$ cat config.mk
export PLATFORM = asap7
export DESIGN_NAME = run_trace_ctrl
export DESIGN_NICKNAME = d
export VERILOG_FILES = /design/src/rtl/run_trace_pkg.sv /design/src/rtl/trace_fifo.sv /design/src/rtl/run_trace_ctrl.sv
export SDC_FILE = /design/constraint.sdc
export NUM_CORES = 1
export LEC_CHECK = 0
export ABC_AREA = 1
export BUFFER_PORTS_ARGS = -buffer_cell BUFx4_ASAP7_75t_R
export CORE_UTILIZATION = 57
export CORNER = BC
export CTS_CLUSTER_SIZE = 20
export DETAILED_ROUTE_END_ITERATION = 6
export PLACE_DENSITY = 0.79
export SETUP_SLACK_MARGIN = 30.0
export SYNTH_ARGS = -nofsm -noshare
export SYNTH_HDL_FRONTEND = slang
export SYNTH_HIERARCHICAL = 1
export SYNTH_MINIMUM_KEEP_SIZE = 0
export SYNTH_SLANG_ARGS = --single-unit
$ cat constraint.sdc
# times in ps, capacitances in fF
create_clock -name clk -period 300 [get_ports clk]
set_input_delay 0 -clock clk [delete_from_list [all_inputs] [get_ports clk]]
set_output_delay 0 -clock clk [all_outputs]
set_load 3 [all_outputs]
$ cat src/rtl/run_trace_pkg.sv
// Shared types and helpers for the run controller and its trace buffer.
package run_trace_pkg;

    // Controller phases: idle, holding the core in reset, running, finished.
    typedef enum logic [1:0] {
        IDLE       = 2'd0,
        RESET_HOLD = 2'd1,
        RUN        = 2'd2,
        DONE       = 2'd3
    } run_state_t;

    // Default datapath width of one traced core signal.
    localparam int TRACE_DATA_W = 32;

    // One trace record; the buffer stores it packed as {pc, alu}.
    typedef struct packed {
        logic [TRACE_DATA_W-1:0] pc;
        logic [TRACE_DATA_W-1:0] alu;
    } trace_entry_t;

    // Width of an occupancy count that can reach depth itself (0..depth).
    function automatic int level_width(input int depth);
        return $clog2(depth) + 1;
    endfunction

endpackage

$ cat src/rtl/trace_fifo.sv
// Synchronous first-word-fall-through FIFO. The head entry is presented
// combinationally from the storage array, so readout needs no prefetch.
// Pointers carry one extra bit so full and empty are distinguishable.
module trace_fifo
    import run_trace_pkg::*;
#(
    parameter int W     = 64,
    parameter int DEPTH = 16,
    localparam int AW   = $clog2(DEPTH),
    localparam int LW   = level_width(DEPTH)
) (
    input  logic          clk,
    input  logic          srst,
    input  logic          clear,
    input  logic          push,
    input  logic          pop,
    input  logic [W-1:0]  din,
    output logic [W-1:0]  dout,
    output logic          full,
    output logic          empty,
    output logic [LW-1:0] level
);

    logic [W-1:0] mem [DEPTH];
    logic [AW:0]  wr_ptr_reg;
    logic [AW:0]  rd_ptr_reg;
    logic         do_push;
    logic         do_pop;

    assign empty = (wr_ptr_reg == rd_ptr_reg);
    assign full  = (wr_ptr_reg[AW] != rd_ptr_reg[AW]) &&
                   (wr_ptr_reg[AW-1:0] == rd_ptr_reg[AW-1:0]);

    // A pop frees the head slot in the same edge, so a full FIFO may still
    // accept a push when it is being popped.
    assign do_pop  = pop && !empty;
    assign do_push = push && (!full || do_pop);

    assign level = wr_ptr_reg - rd_ptr_reg;
    assign dout  = mem[rd_ptr_reg[AW-1:0]];

    // Pointer update; a clear discards all contents and wins over push/pop.
    always_ff @(posedge clk) begin
        if (srst || clear) begin
            wr_ptr_reg <= '0;
            rd_ptr_reg <= '0;
        end else begin
            if (do_push) wr_ptr_reg <= wr_ptr_reg + (AW+1)'(1);
            if (do_pop)  rd_ptr_reg <= rd_ptr_reg + (AW+1)'(1);
        end
    end

    // Storage write; contents need no reset because the pointers gate them.
    always_ff @(posedge clk) begin
        if (do_push && !clear) begin
            mem[wr_ptr_reg[AW-1:0]] <= din;
        end
    end

endmodule

$ cat src/rtl/run_trace_ctrl.sv
// Run controller for the pipelined core: sequences core reset, runs the core
// for a bounded number of cycles or until a halt PC, and records one
// {pc, alu_output} sample per run cycle into a readable trace buffer.
module run_trace_ctrl
    import run_trace_pkg::*;
#(
    parameter int DATA_W     = 32,
    parameter int DEPTH      = 16,
    parameter int CNT_W      = 16,
    parameter int RST_CYCLES = 2,
    localparam int LVL_W     = level_width(DEPTH)
) (
    input  logic              clk,
    input  logic              reset,
    input  logic              start,
    input  logic [CNT_W-1:0]  run_cycles,
    input  logic              halt_en,
    input  logic [DATA_W-1:0] halt_pc,
    input  logic [DATA_W-1:0] pc,
    input  logic [DATA_W-1:0] alu_output,
    output logic              core_reset,
    output logic              busy,
    output logic              done,
    output logic              halted,
    output logic              overflow,
    output logic [CNT_W-1:0]  cycle_count,
    output logic [LVL_W-1:0]  trace_level,
    output logic              trace_valid,
    input  logic              trace_ready,
    output logic [DATA_W-1:0] trace_pc,
    output logic [DATA_W-1:0] trace_alu
);

    localparam int HW = (RST_CYCLES > 1) ? $clog2(RST_CYCLES) : 1;

    run_state_t          state_reg, state_next;
    logic [HW-1:0]       hold_cnt_reg, hold_cnt_next;
    logic [CNT_W-1:0]    cycle_count_reg, cycle_count_next;
    logic [CNT_W-1:0]    run_cycles_reg;
    logic                halt_en_reg;
    logic [DATA_W-1:0]   halt_pc_reg;
    logic                halted_reg, halted_next;
    logic                overflow_reg;
    logic                launch;
    logic                capture;
    logic                fifo_full;
    logic                fifo_empty;
    logic [2*DATA_W-1:0] fifo_dout;

    // Next-state logic: launch from IDLE/DONE, timed reset hold, run with
    // limit and PC-match termination (a halt match also records its sample).
    always_comb begin
        state_next       = state_reg;
        hold_cnt_next    = hold_cnt_reg;
        cycle_count_next = cycle_count_reg;
        halted_next      = halted_reg;
        launch           = 1'b0;
        capture          = 1'b0;
        case (state_reg)
            IDLE, DONE: begin
                if (start) begin
                    launch           = 1'b1;
                    hold_cnt_next    = '0;
                    cycle_count_next = '0;
                    halted_next      = 1'b0;
                    // A zero-length run finishes without releasing the core.
                    state_next = (run_cycles == '0) ? DONE : RESET_HOLD;
                end
            end
            RESET_HOLD: begin
                if (hold_cnt_reg == HW'(RST_CYCLES - 1)) begin
                    hold_cnt_next = '0;
                    state_next    = RUN;
                end else begin
                    hold_cnt_next = hold_cnt_reg + HW'(1);
                end
            end
            RUN: begin
                capture          = 1'b1;
                cycle_count_next = cycle_count_reg + CNT_W'(1);
                if (halt_en_reg && (pc == halt_pc_reg)) begin
                    halted_next = 1'b1;
                    state_next  = DONE;
                end else if (cycle_count_next == run_cycles_reg) begin
                    state_next = DONE;
                end
            end
            default: state_next = IDLE;
        endcase
    end

    // State and run counters.
    always_ff @(posedge clk) begin
        if (reset) begin
            state_reg       <= IDLE;
            hold_cnt_reg    <= '0;
            cycle_count_reg <= '0;
            halted_reg      <= 1'b0;
        end else begin
            state_reg       <= state_next;
            hold_cnt_reg    <= hold_cnt_next;
            cycle_count_reg <= cycle_count_next;
            halted_reg      <= halted_next;
        end
    end

    // Run configuration is captured only when a run is launched.
    always_ff @(posedge clk) begin
        if (reset) begin
            run_cycles_reg <= '0;
            halt_en_reg    <= 1'b0;
            halt_pc_reg    <= '0;
        end else if (launch) begin
            run_cycles_reg <= run_cycles;
            halt_en_reg    <= halt_en;
            halt_pc_reg    <= halt_pc;
        end
    end

    // Sticky drop flag: a capture into a full buffer with no pop to make room.
    always_ff @(posedge clk) begin
        if (reset || launch) begin
            overflow_reg <= 1'b0;
        end else if (capture && fifo_full && !trace_ready) begin
            overflow_reg <= 1'b1;
        end
    end

    trace_fifo #(
        .W     (2 * DATA_W),
        .DEPTH (DEPTH)
    ) u_trace_fifo (
        .clk   (clk),
        .srst  (reset),
        .clear (launch),
        .push  (capture),
        .pop   (trace_ready),
        .din   ({pc, alu_output}),
        .dout  (fifo_dout),
        .full  (fifo_full),
        .empty (fifo_empty),
        .level (trace_level)
    );

    assign core_reset  = (state_reg != RUN);
    assign busy        = (state_reg == RESET_HOLD) || (state_reg == RUN);
    assign done        = (state_reg == DONE);
    assign halted      = halted_reg;
    assign overflow    = overflow_reg;
    assign cycle_count = cycle_count_reg;
    assign trace_valid = !fifo_empty;
    assign trace_pc    = fifo_dout[2*DATA_W-1:DATA_W];
    assign trace_alu   = fifo_dout[DATA_W-1:0];

endmodule

# Word-level counts from Yosys, hierarchy flattened
# Memory sizes are Yosys's and may differ from the RTL's. A register that Yosys moved wholly into a read port is not among the register bits.
# Index checks and enable logic that the tools add are counted.
[classes]
addsub = 5
eq_ne = 13
muxes = 20
reduce_logical = 23
[ops]
columns = ["op", "count"]
rows = [
  ["32-bit equality test", 1],
  ["16-bit case mux with 2 select lines", 1],
  ["16-bit by 1-bit adder with 16-bit output, second input constant", 1],
  ["16-bit equality test", 1],
  ["16-bit logical NOT", 1],
  ["16-bit two-way mux", 1],
  ["5-bit by 1-bit adder with 5-bit output, second input constant", 2],
  ["2-bit two-way mux", 5],
  ["1-bit two-way mux", 8],
  ["4-bit two-way mux", 2],
  ["2-bit != test, second input constant", 4],
  ["1-bit logical AND", 7],
  ["2-bit case mux with 3 select lines", 1],
  ["3-bit AND reduction", 2],
  ["5-bit equality test", 1],
  ["5-bit subtractor", 1],
  ["2-bit equality test, second input constant", 2],
  ["4-bit equality test", 1],
  ["1-bit logical NOT", 4],
  ["1-bit case mux with 2 select lines", 2],
  ["2-bit AND reduction", 2],
  ["2-bit nonzero test", 2],
  ["1-bit logical OR", 3],
  ["3-bit != test, second input constant", 1],
  ["other kinds (5)", 5],
]
[word_totals]
regBits = 80
mem_bits_rw = 1024
word_cells = 72
memories = 1
[memory_table]
columns = ["name", "words", "width", "read_ports", "rd_ports_with_merged_regs", "write_ports", "line", "text"]
rows = [
  ["u_trace_fifo.mem", 16, 64, 1, 1, 1, "trace_fifo.sv:24", "logic [W-1:0] mem [DEPTH];"],
]

# Logic depth before layout (Yosys ltp)
# Gate-level depths: netlist of the first run.
[logic_depth]
word_depth = 8
mapped_depth = 14
ltp_nobuf = 13

# Hierarchy
# The synthesis of the first run kept the hierarchy.
[by_module_without_submodules]
columns = ["mod", "n_inst", "cells_per_inst", "area_each_um2", "seq_area_each_um2"]
rows = [
  ["trace_fifo", 1, 7362, 916.397, 302.681],
  ["run_trace_ctrl", 1, 492, 63.744, 20.412],
]

# Least setup slack after synthesis of the first run
# No wires, ideal clock.
[synth_timing]
kind = "reg2reg"
start = "register state_reg[1]"
end = "memory u_trace_fifo.mem[10][0]"
arrival_ps = 300.4
setup_slack_ps = -15.6
stages_incl_launch_ff = 13
synth_period_minus_slack_ps = 315.6
cell_sequence = "DFFHQNx1 INVx1 NOR2x1 NOR2x1 AND2x2 BUFx2 BUFx2 INVx1 NAND3x1 BUFx2 BUFx2 OAI21x1 NAND2x1"
[synth_via]
elab_chain_cells = 7
elab_cells_between_ends = 11
cone_classes = "2 x eq/ne; 4 x mux; 5 x reduce/logical"
[synth_rtl]
columns = ["element", "line", "text"]
rows = [
  ["start, declared", "run_trace_ctrl.sv:36", "run_state_t state_reg, state_next;"],
  ["start signal, assigned", "run_trace_ctrl.sv:100", "state_reg <= state_next;"],
  ["2-bit equality test / 2-bit logical NOT (equally long branches)", "run_trace_ctrl.sv:59", "case (state_reg)"],
  ["2-bit OR reduction (*)", "run_trace_ctrl.sv:59", ""],
  ["1-bit two-way mux (*)", "run_trace_ctrl.sv:59", ""],
  ["via launch", "run_trace_ctrl.sv:44", "logic launch;"],
  ["1-bit logical NOT (*)", "trace_fifo.sv:55", "if (do_push && !clear) begin"],
  ["1-bit logical AND (*)", "trace_fifo.sv:55", ""],
  ["1-bit two-way mux (*)", "trace_fifo.sv:55", ""],
  ["1-bit two-way mux (implied by the code) (*)", "trace_fifo.sv:56", "mem[wr_ptr_reg[AW-1:0]] <= din;"],
  ["end, declared", "trace_fifo.sv:24", ""],
]
# Mark *: on every way through the listed nets, which the timed path passes. The rest lies on a longest branch.

==> results.py, run 1 <==
metrics = {
    "setup_path": {
        "end_kind": "primary output",
        "worstPathRequired_ps": 300,
        "crit_path_start_kind": "register",
        "crit_path_max_fanout": 47,
        "endpoint": "trace_pc[19]",
        "crit_arrival_ps": 338,
        "timing.rr.start": "u_trace_fifo/rd_ptr_reg[0]",
        "r2r_slack_ps": -12,
        "r2r_end": "u_trace_fifo/mem[8][11]",
        "criticalPathCategory": "register to primary output",
        "r2r_cells": 11,
    },
    "placed_design": {
        "dpl_cell_area_sq_um": 993,
        "io_buffer_count": 207,
        "globalplace.congestion": 0.572,
        "dp_hpwl_um": 14200,
        "place_inst": 8005,
        "pre_cts_ws_ps": 17.2,
    },
    "timing": {
        "slew_viol_final": 0,
        "min_period_ps": 338,
        "fin_ws_ps": -38.3,
        "skew_ps": 10.8,
        "finalSetupViolCount": 83,
        "fmax_mhz": 2960,
        "finalHoldWorstSlack_ps": 9.15,
        "finalCritPeriodShare_pct": 113,
        "hold_violations": 0,
        "relSlewSlack_pct": 31.3,
        "tightest_slew_ps": 220,
        "rsz0062_at_grt": "yes",
    },
    "layout": {
        "final_common_cell": "NAND2x1",
        "layout_common_cells": "NAND2x1 (1,162), DFFHQNx1 (1,102), OAI21x1 (1,075), INVx1 (1,031), AO21x1 (1,024)",
        "antenna_cells": 0,
        "final_cells": 8901,
        "largest_register_ffs": 1024,
        "area_growth_syn_to_layout_pct": 12.3,
        "drive_above_1_share_pct": 21.3,
        "final_util_pct": 64.4,
        "fin_area_sq_um": 1100,
        "fin_nets": 8620,
    },
    "floorplanning": {
        "core-area_sq_um": 1710,
        "ios": 208,
        "die_w_um": 43.5,
        "rows": 153,
        "die_height_um": 43.5,
        "initial_core_util_pct": 57.3,
        "dieArea_sq_um": 1890,
    },
    "route": {
        "drt_iter0_drc": 1492,
        "vias_per_cell": 8.24,
        "wl_per_cell_um": 2.88,
        "detail-route-antenna-nets": 0,
        "num_vias": 73300,
        "wirelength_um": 25700,
        "drc": 0,
        "dr.pass1.iters": 7,
    },
    "power_and_ir_drop": {
        "leakage_nw": 785,
        "swShare_pct": 29.0,
        "ir_drop_v": 0.00703,
        "p_clk_share_pct": 28.7,
        "powerDensity_nw_per_um2": 12400,
        "combPwrFrac_pct": 25.1,
        "power_switching_mw": 3.95,
        "internal-power_mw": 9.69,
        "p_seq_share_pct": 46.2,
    },
    "synthesis": {
        "yosys_warnings": 33,
        "synth_compound_area_share_pct": 25.8,
        "synthCells": 7854,
        "synthAdderAreaFrac_pct": 0.0625,
        "ys_seq_area_share_pct": 33.0,
        "synth_cell_types": 36,
        "synth_comb_area_leader": "simple AND/OR/NAND/NOR gates",
        "syn_avg_cell_area_sq_um": 0.125,
        "syn_area_sq_um": 980,
        "syn-num-nets": 7974,
        "synth-simple-area-share_pct": 29.1,
        "synth-xor-area-share_pct": 0.855,
        "ys_ff_latch": 1108,
    },
    "run_status": {
        "violations": "negative setup slack",
        "status": "complete, but fails checks",
    },
    "grt": {
        "grt_overflow_total": 0,
        "grt_pass1_vias": 66500,
        "grt_max_degree": 78,
        "grt_pass1_wl_um": 37400,
        "track_usage_pct": 15.3,
    },
    "clocking": {
        "cts_root_buffer": "BUFx8",
        "htree_levels": 2,
        "cts.path.max_buffers": 3,
        "clk_latency_ps": 90,
        "clock_sinks": 1108,
        "cts_tree": "built",
        "cts.clk_slew.worst_paths_ps": 14,
        "cts-buffers-inserted": 61,
    },
    "job": {
        "drv_cap": 0,
    },
    "min_path": {
        "min-delay-path-class": "input port to register",
        "min_from": "alu_output[21]",
    },
}
==> power by group through the flow <==
stage / Clock (mW) / Sequential [mW] / Combinational [mW]
after floorplan: 0 / 6.46 / 2.25
after global placement: 0 / 6.48 / 2.84
after detailed placement: 0 / 6.48 / 2.86
after CTS: 3.89 / 6.30 / 3.20
after global routing: 4.06 / 6.30 / 3.53
final: 3.92 / 6.30 / 3.42
==> critical path, stage by stage (launching register included) <==
cell and delay [ps]:
DFFHQNx3 59, BUFx6f 21, BUFx10 21, AO21x1 30, AO21x1 17, AO21x1 18
NAND2x1 10, AO22x2 19, BUFx4f 15
==> cell usage after synthesis (all sizes together) <==
library cell	number	share of area, %
AND2	27	0.24
XOR2	43	0.71
OR5	2	0.024
AND4	6	0.062
BUF	802	6.5
AOI22	28	0.42
AO221	36	0.54
OA21	148	1.5
XNOR2	9	0.15
AND3	58	0.52
INV	1049	4.7
NOR3	12	0.25
OAI22	1	0.015
FA	3	0.062
AO21	1024	9.1
OAI21	1075	13
NOR2	154	1.4
OA211	3	0.036
AO32	15	0.18
NAND3	982	16
AO22	36	0.48
NAND2	1177	11
DFFHQN	1108	33
AOI21	54	0.64
OR4	2	0.021
==> area by class of cell <==
| cell class | count | area [sq um] |
|---|---|---|
| Inverter | 1049 | 46.4 |
| Clock inverter | 4 | 1.01 |
| Fill cell | 7729 | 610 |
| Sequential cell | 1108 | 323 |
| Tap cell | 383 | 11.2 |
| Timing Repair Buffer | 1385 | 147 |
| Multi-Input combinational cell | 4895 | 553 |
| Clock buffer | 77 | 20.0 |
==> logic make-up after synthesis <==
family / count (synthesis)
AO/OA/AOI/OAI: 2420
XOR/XNOR: 52
adder cells (fa/ha/maj): 3
buffers and inverters: 1851
flip-flops: 1108
AND/OR/NAND/NOR: 2420
==> worst min path at each step <==
stage                     depth (start not counted)                       end  slack, ps
after global routing                              6   u_trace_fifo/mem[2][56]          5
final                                             7  u_trace_fifo/mem[15][21]          9
after CTS                                         9           halt_pc_reg[30]       0.03
after floorplan                                   1        run_cycles_reg[10]          6
after global placement                            2           halt_pc_reg[29]         22
after detailed placement                          2           halt_pc_reg[10]         23
==> stage by stage <==
stage | power, mW | TNS [ps]
6_report | 13.6 | -1775
5_1_grt | 13.9 | -2322
4_1_cts | 13.4 | -1492
3_5_place_dp | 9.34 | 0
3_3_place_gp | 9.32 | 0
2_1_floorplan | 8.71 | 0
==> routing by layer <==
layer | global-route usage (%) | wire length [um]
M5 | 2.66 | 659
M7 | 0.137 | 27
M6 | 0.0357 | 8
M3 | 32.8 | 13000
M2 | 35.6 | 8390
M4 | 3.14 | 3610
==> what timing repair did <==
action	4_1_cts	5_1_grt
setup endpoints to repair	687	881
gates cloned	29	39
setup buffers	22	79
pin swaps	56	141
endpoints found under the hold margin	1108	0
hold buffers	646	0
resized for setup	250	269
No activity file was read; power rests on OpenSTA's default activity.
==> run 2: changes to the inputs <==
--- a/config.mk
+++ b/config.mk
@@ -11,6 +11,7 @@
 export CORNER = BC
 export CTS_CLUSTER_SIZE = 20
 export DETAILED_ROUTE_END_ITERATION = 6
+export MAX_ROUTING_LAYER = M5
 export PLACE_DENSITY = 0.79
 export SETUP_SLACK_MARGIN = 30.0
 export SYNTH_ARGS = -nofsm -noshare
==> results.py, run 2 (synthesis gave the netlist of run 1 again) <==
metrics = {
    "job": {
        "drv_cap": 0,
    },
    "grt": {
        "track_usage_pct": 20.1,
        "grt.busiest_layer": "M2",
        "m2_usage_pct": 36.2,
        "grt_pass1_wl_um": 37700,
        "grt_pass1_vias": 66600,
        "grt_max_degree": 78,
        "m3_usage_pct": 33.9,
        "grt_overflow_total": 0,
        "grt.m4_usage_pct": 2.50,
    },
    "layout": {
        "area_growth_syn_to_layout_pct": 13.2,
        "fin_nets": 8688,
        "final_common_cell": "NAND2x1",
        "final_cells": 8966,
        "layout_common_cells": "NAND2x1 (1,170), DFFHQNx1 (1,099), OAI21x1 (1,075), INVx1 (1,033), AO21x1 (1,023)",
        "largest_register_ffs": 1024,
        "fillers": 7507,
        "seqCellArea_sq_um": 323,
        "multi_input_area_sq_um": 554,
        "drive_above_1_share_pct": 21.9,
        "fin_area_sq_um": 1110,
        "antenna_cells": 0,
    },
    "timing": {
        "finalHoldWorstSlack_ps": 7.71,
        "tightest_slew_ps": 221,
        "skew_ps": 11.5,
        "slew_viol_final": 0,
        "min_period_ps": 337,
        "relSlewSlack_pct": 31.0,
        "finalSetupViolCount": 64,
        "fmax_mhz": 2960,
        "fin_ws_ps": -37.3,
        "finalCritPeriodShare_pct": 112,
        "rsz0062_at_grt": "yes",
        "hold_violations": 0,
    },
    "power_and_ir_drop": {
        "leakage_nw": 797,
        "totalPowerFinal_mw": 13.6,
        "ir_drop_v": 0.00728,
        "powerDensity_nw_per_um2": 12300,
    },
    "floorplanning": {
        "core-area_sq_um": 1710,
        "initial_core_util_pct": 57.3,
        "die_height_um": 43.5,
        "die_w_um": 43.5,
        "ios": 208,
        "dieArea_sq_um": 1890,
        "rows": 153,
    },
    "route": {
        "vias_per_cell": 8.23,
        "drc": 0,
        "wl_per_cell_um": 2.90,
        "dr.pass1.iters": 6,
        "wl_m4_um": 3520,
        "drt_iter0_drc": 1400,
        "num_vias": 73800,
        "detail-route-antenna-nets": 0,
        "wirelength_um": 26000,
        "route.m3.wl_um": 13300,
        "wl_m2_um": 8630,
    },
    "setup_path": {
        "cp_num_buf_inv": 3,
        "critPathSlowestCell": "DFFHQNx3",
        "endpoint": "trace_alu[16]",
        "critical-path-max-stage-delay_ps": 61,
        "critPathTopFamily": "compound AO/OA/AOI/OAI gates",
        "crit_path_max_fanout": 41,
        "cp_cell_sequence": "BUFx6f -> BUFx12f -> AO21x1 -> AO21x1 -> AO21x1 -> NAND2x1 -> AO22x2 -> BUFx4",
        "r2r_slack_ps": 6,
        "r2r_end": "u_trace_fifo/mem[15][8]",
        "criticalPathCategory": "register to primary output",
        "timing.rr.start": "u_trace_fifo/rd_ptr_reg[0]",
        "r2r_cells": 14,
        "worstPathRequired_ps": 300,
        "crit_path_start_kind": "register",
        "crit_path_frequent_cell": "AO21x1",
        "cp.depth": 8,
        "crit_arrival_ps": 337,
        "end_kind": "primary output",
    },
    "placed_design": {
        "pre_cts_ws_ps": 13.3,
        "dp_hpwl_um": 14300,
        "dpl_cell_area_sq_um": 994,
        "io_buffer_count": 207,
        "place_inst": 8020,
        "globalplace.congestion": 0.625,
    },
    "clocking": {
        "htree_levels": 2,
        "cts.path.max_buffers": 3,
        "cts.clk_slew.worst_paths_ps": 21,
        "cts_root_buffer": "BUFx8",
        "cts-buffers-inserted": 61,
        "clk_latency_ps": 90,
        "cts_tree": "built",
        "clock_sinks": 1108,
    },
    "min_path": {
        "min-delay-path-class": "input port to register",
    },
    "run_status": {
        "status": "complete, but fails checks",
        "violations": "negative setup slack",
    },
}
[run 2: timing repair]
item	CTS	global route
hold endpoints to repair	1108	0
hold buffers	635	0
setup buffers	62	77
gates resized for setup	295	251
pin swaps	86	113
endpoints found under the setup margin	751	700
cloned	47	47
[run 2: layer usage]
metal  vias to the layer above  part of all wire [%]
M7                           -                     0
M6                           0                     0
M5                           0                   2.1
M4                         507                    14
M3                        6134                    51
M2                       40400                    33
M1                       26800                     -
[run 2: through the flow]
step                      setup TNS, ps  utilization (%)
final                             -1759             64.9
after global routing              -2302             64.9
after CTS                         -1530             63.3
after detailed placement              0             58.1
after global placement                0             58.1
after floorplan                       0                -
[run 2: worst register-to-register path: stages, from the launching register on]
cell      delay, ps
DFFHQNx1         39
BUFx3            16
BUFx3            12
XOR2x2           25
NOR2x1           13
NAND3x1          14
OAI21x1          10
BUFx6f           18
BUFx6f           16
NOR3x2           13
BUFx6f           26
NAND2x1          44
BUFx2            18
OAI21x1           5
BUFx2            17
[run 2: area by class of cell]
class,instances,area share [%]
inverter,1049,4.18
sequential,1108,29.1
timing repair buffer,1453,14.0
clock buffer,75,1.80
tap,383,1.01
multi-input combinational,4895,49.9
clock inverter,3,0.0328
[run 2: worst min-delay path by stage]
stage / cells past startpoint / start / slack [ps] / endpoint
finish: 6 / alu_output[29] / 8 / u_trace_fifo/mem[6][29]
CTS: 6 / alu_output[29] / 0.3 / u_trace_fifo/mem[4][29]
detailed placement: 2 / halt_pc[6] / 23 / halt_pc_reg[6]
floorplan: 1 / run_cycles[10] / 6 / run_cycles_reg[10]
global route: 6 / pc[2] / 3 / u_trace_fifo/mem[10][34]
global placement: 2 / halt_pc[6] / 22 / halt_pc_reg[6]
[run 2: report_power, final]
group | internal [mW] | total, mW | leakage, nW | switching, mW
combinational | 1.69 | 3.46 | 597 | 1.77
clock | 1.89 | 3.89 | 20.0 | 2.01
sequential | 6.12 | 6.30 | 180 | 0.181
total | 9.70 | 13.6 | 797 | 3.95
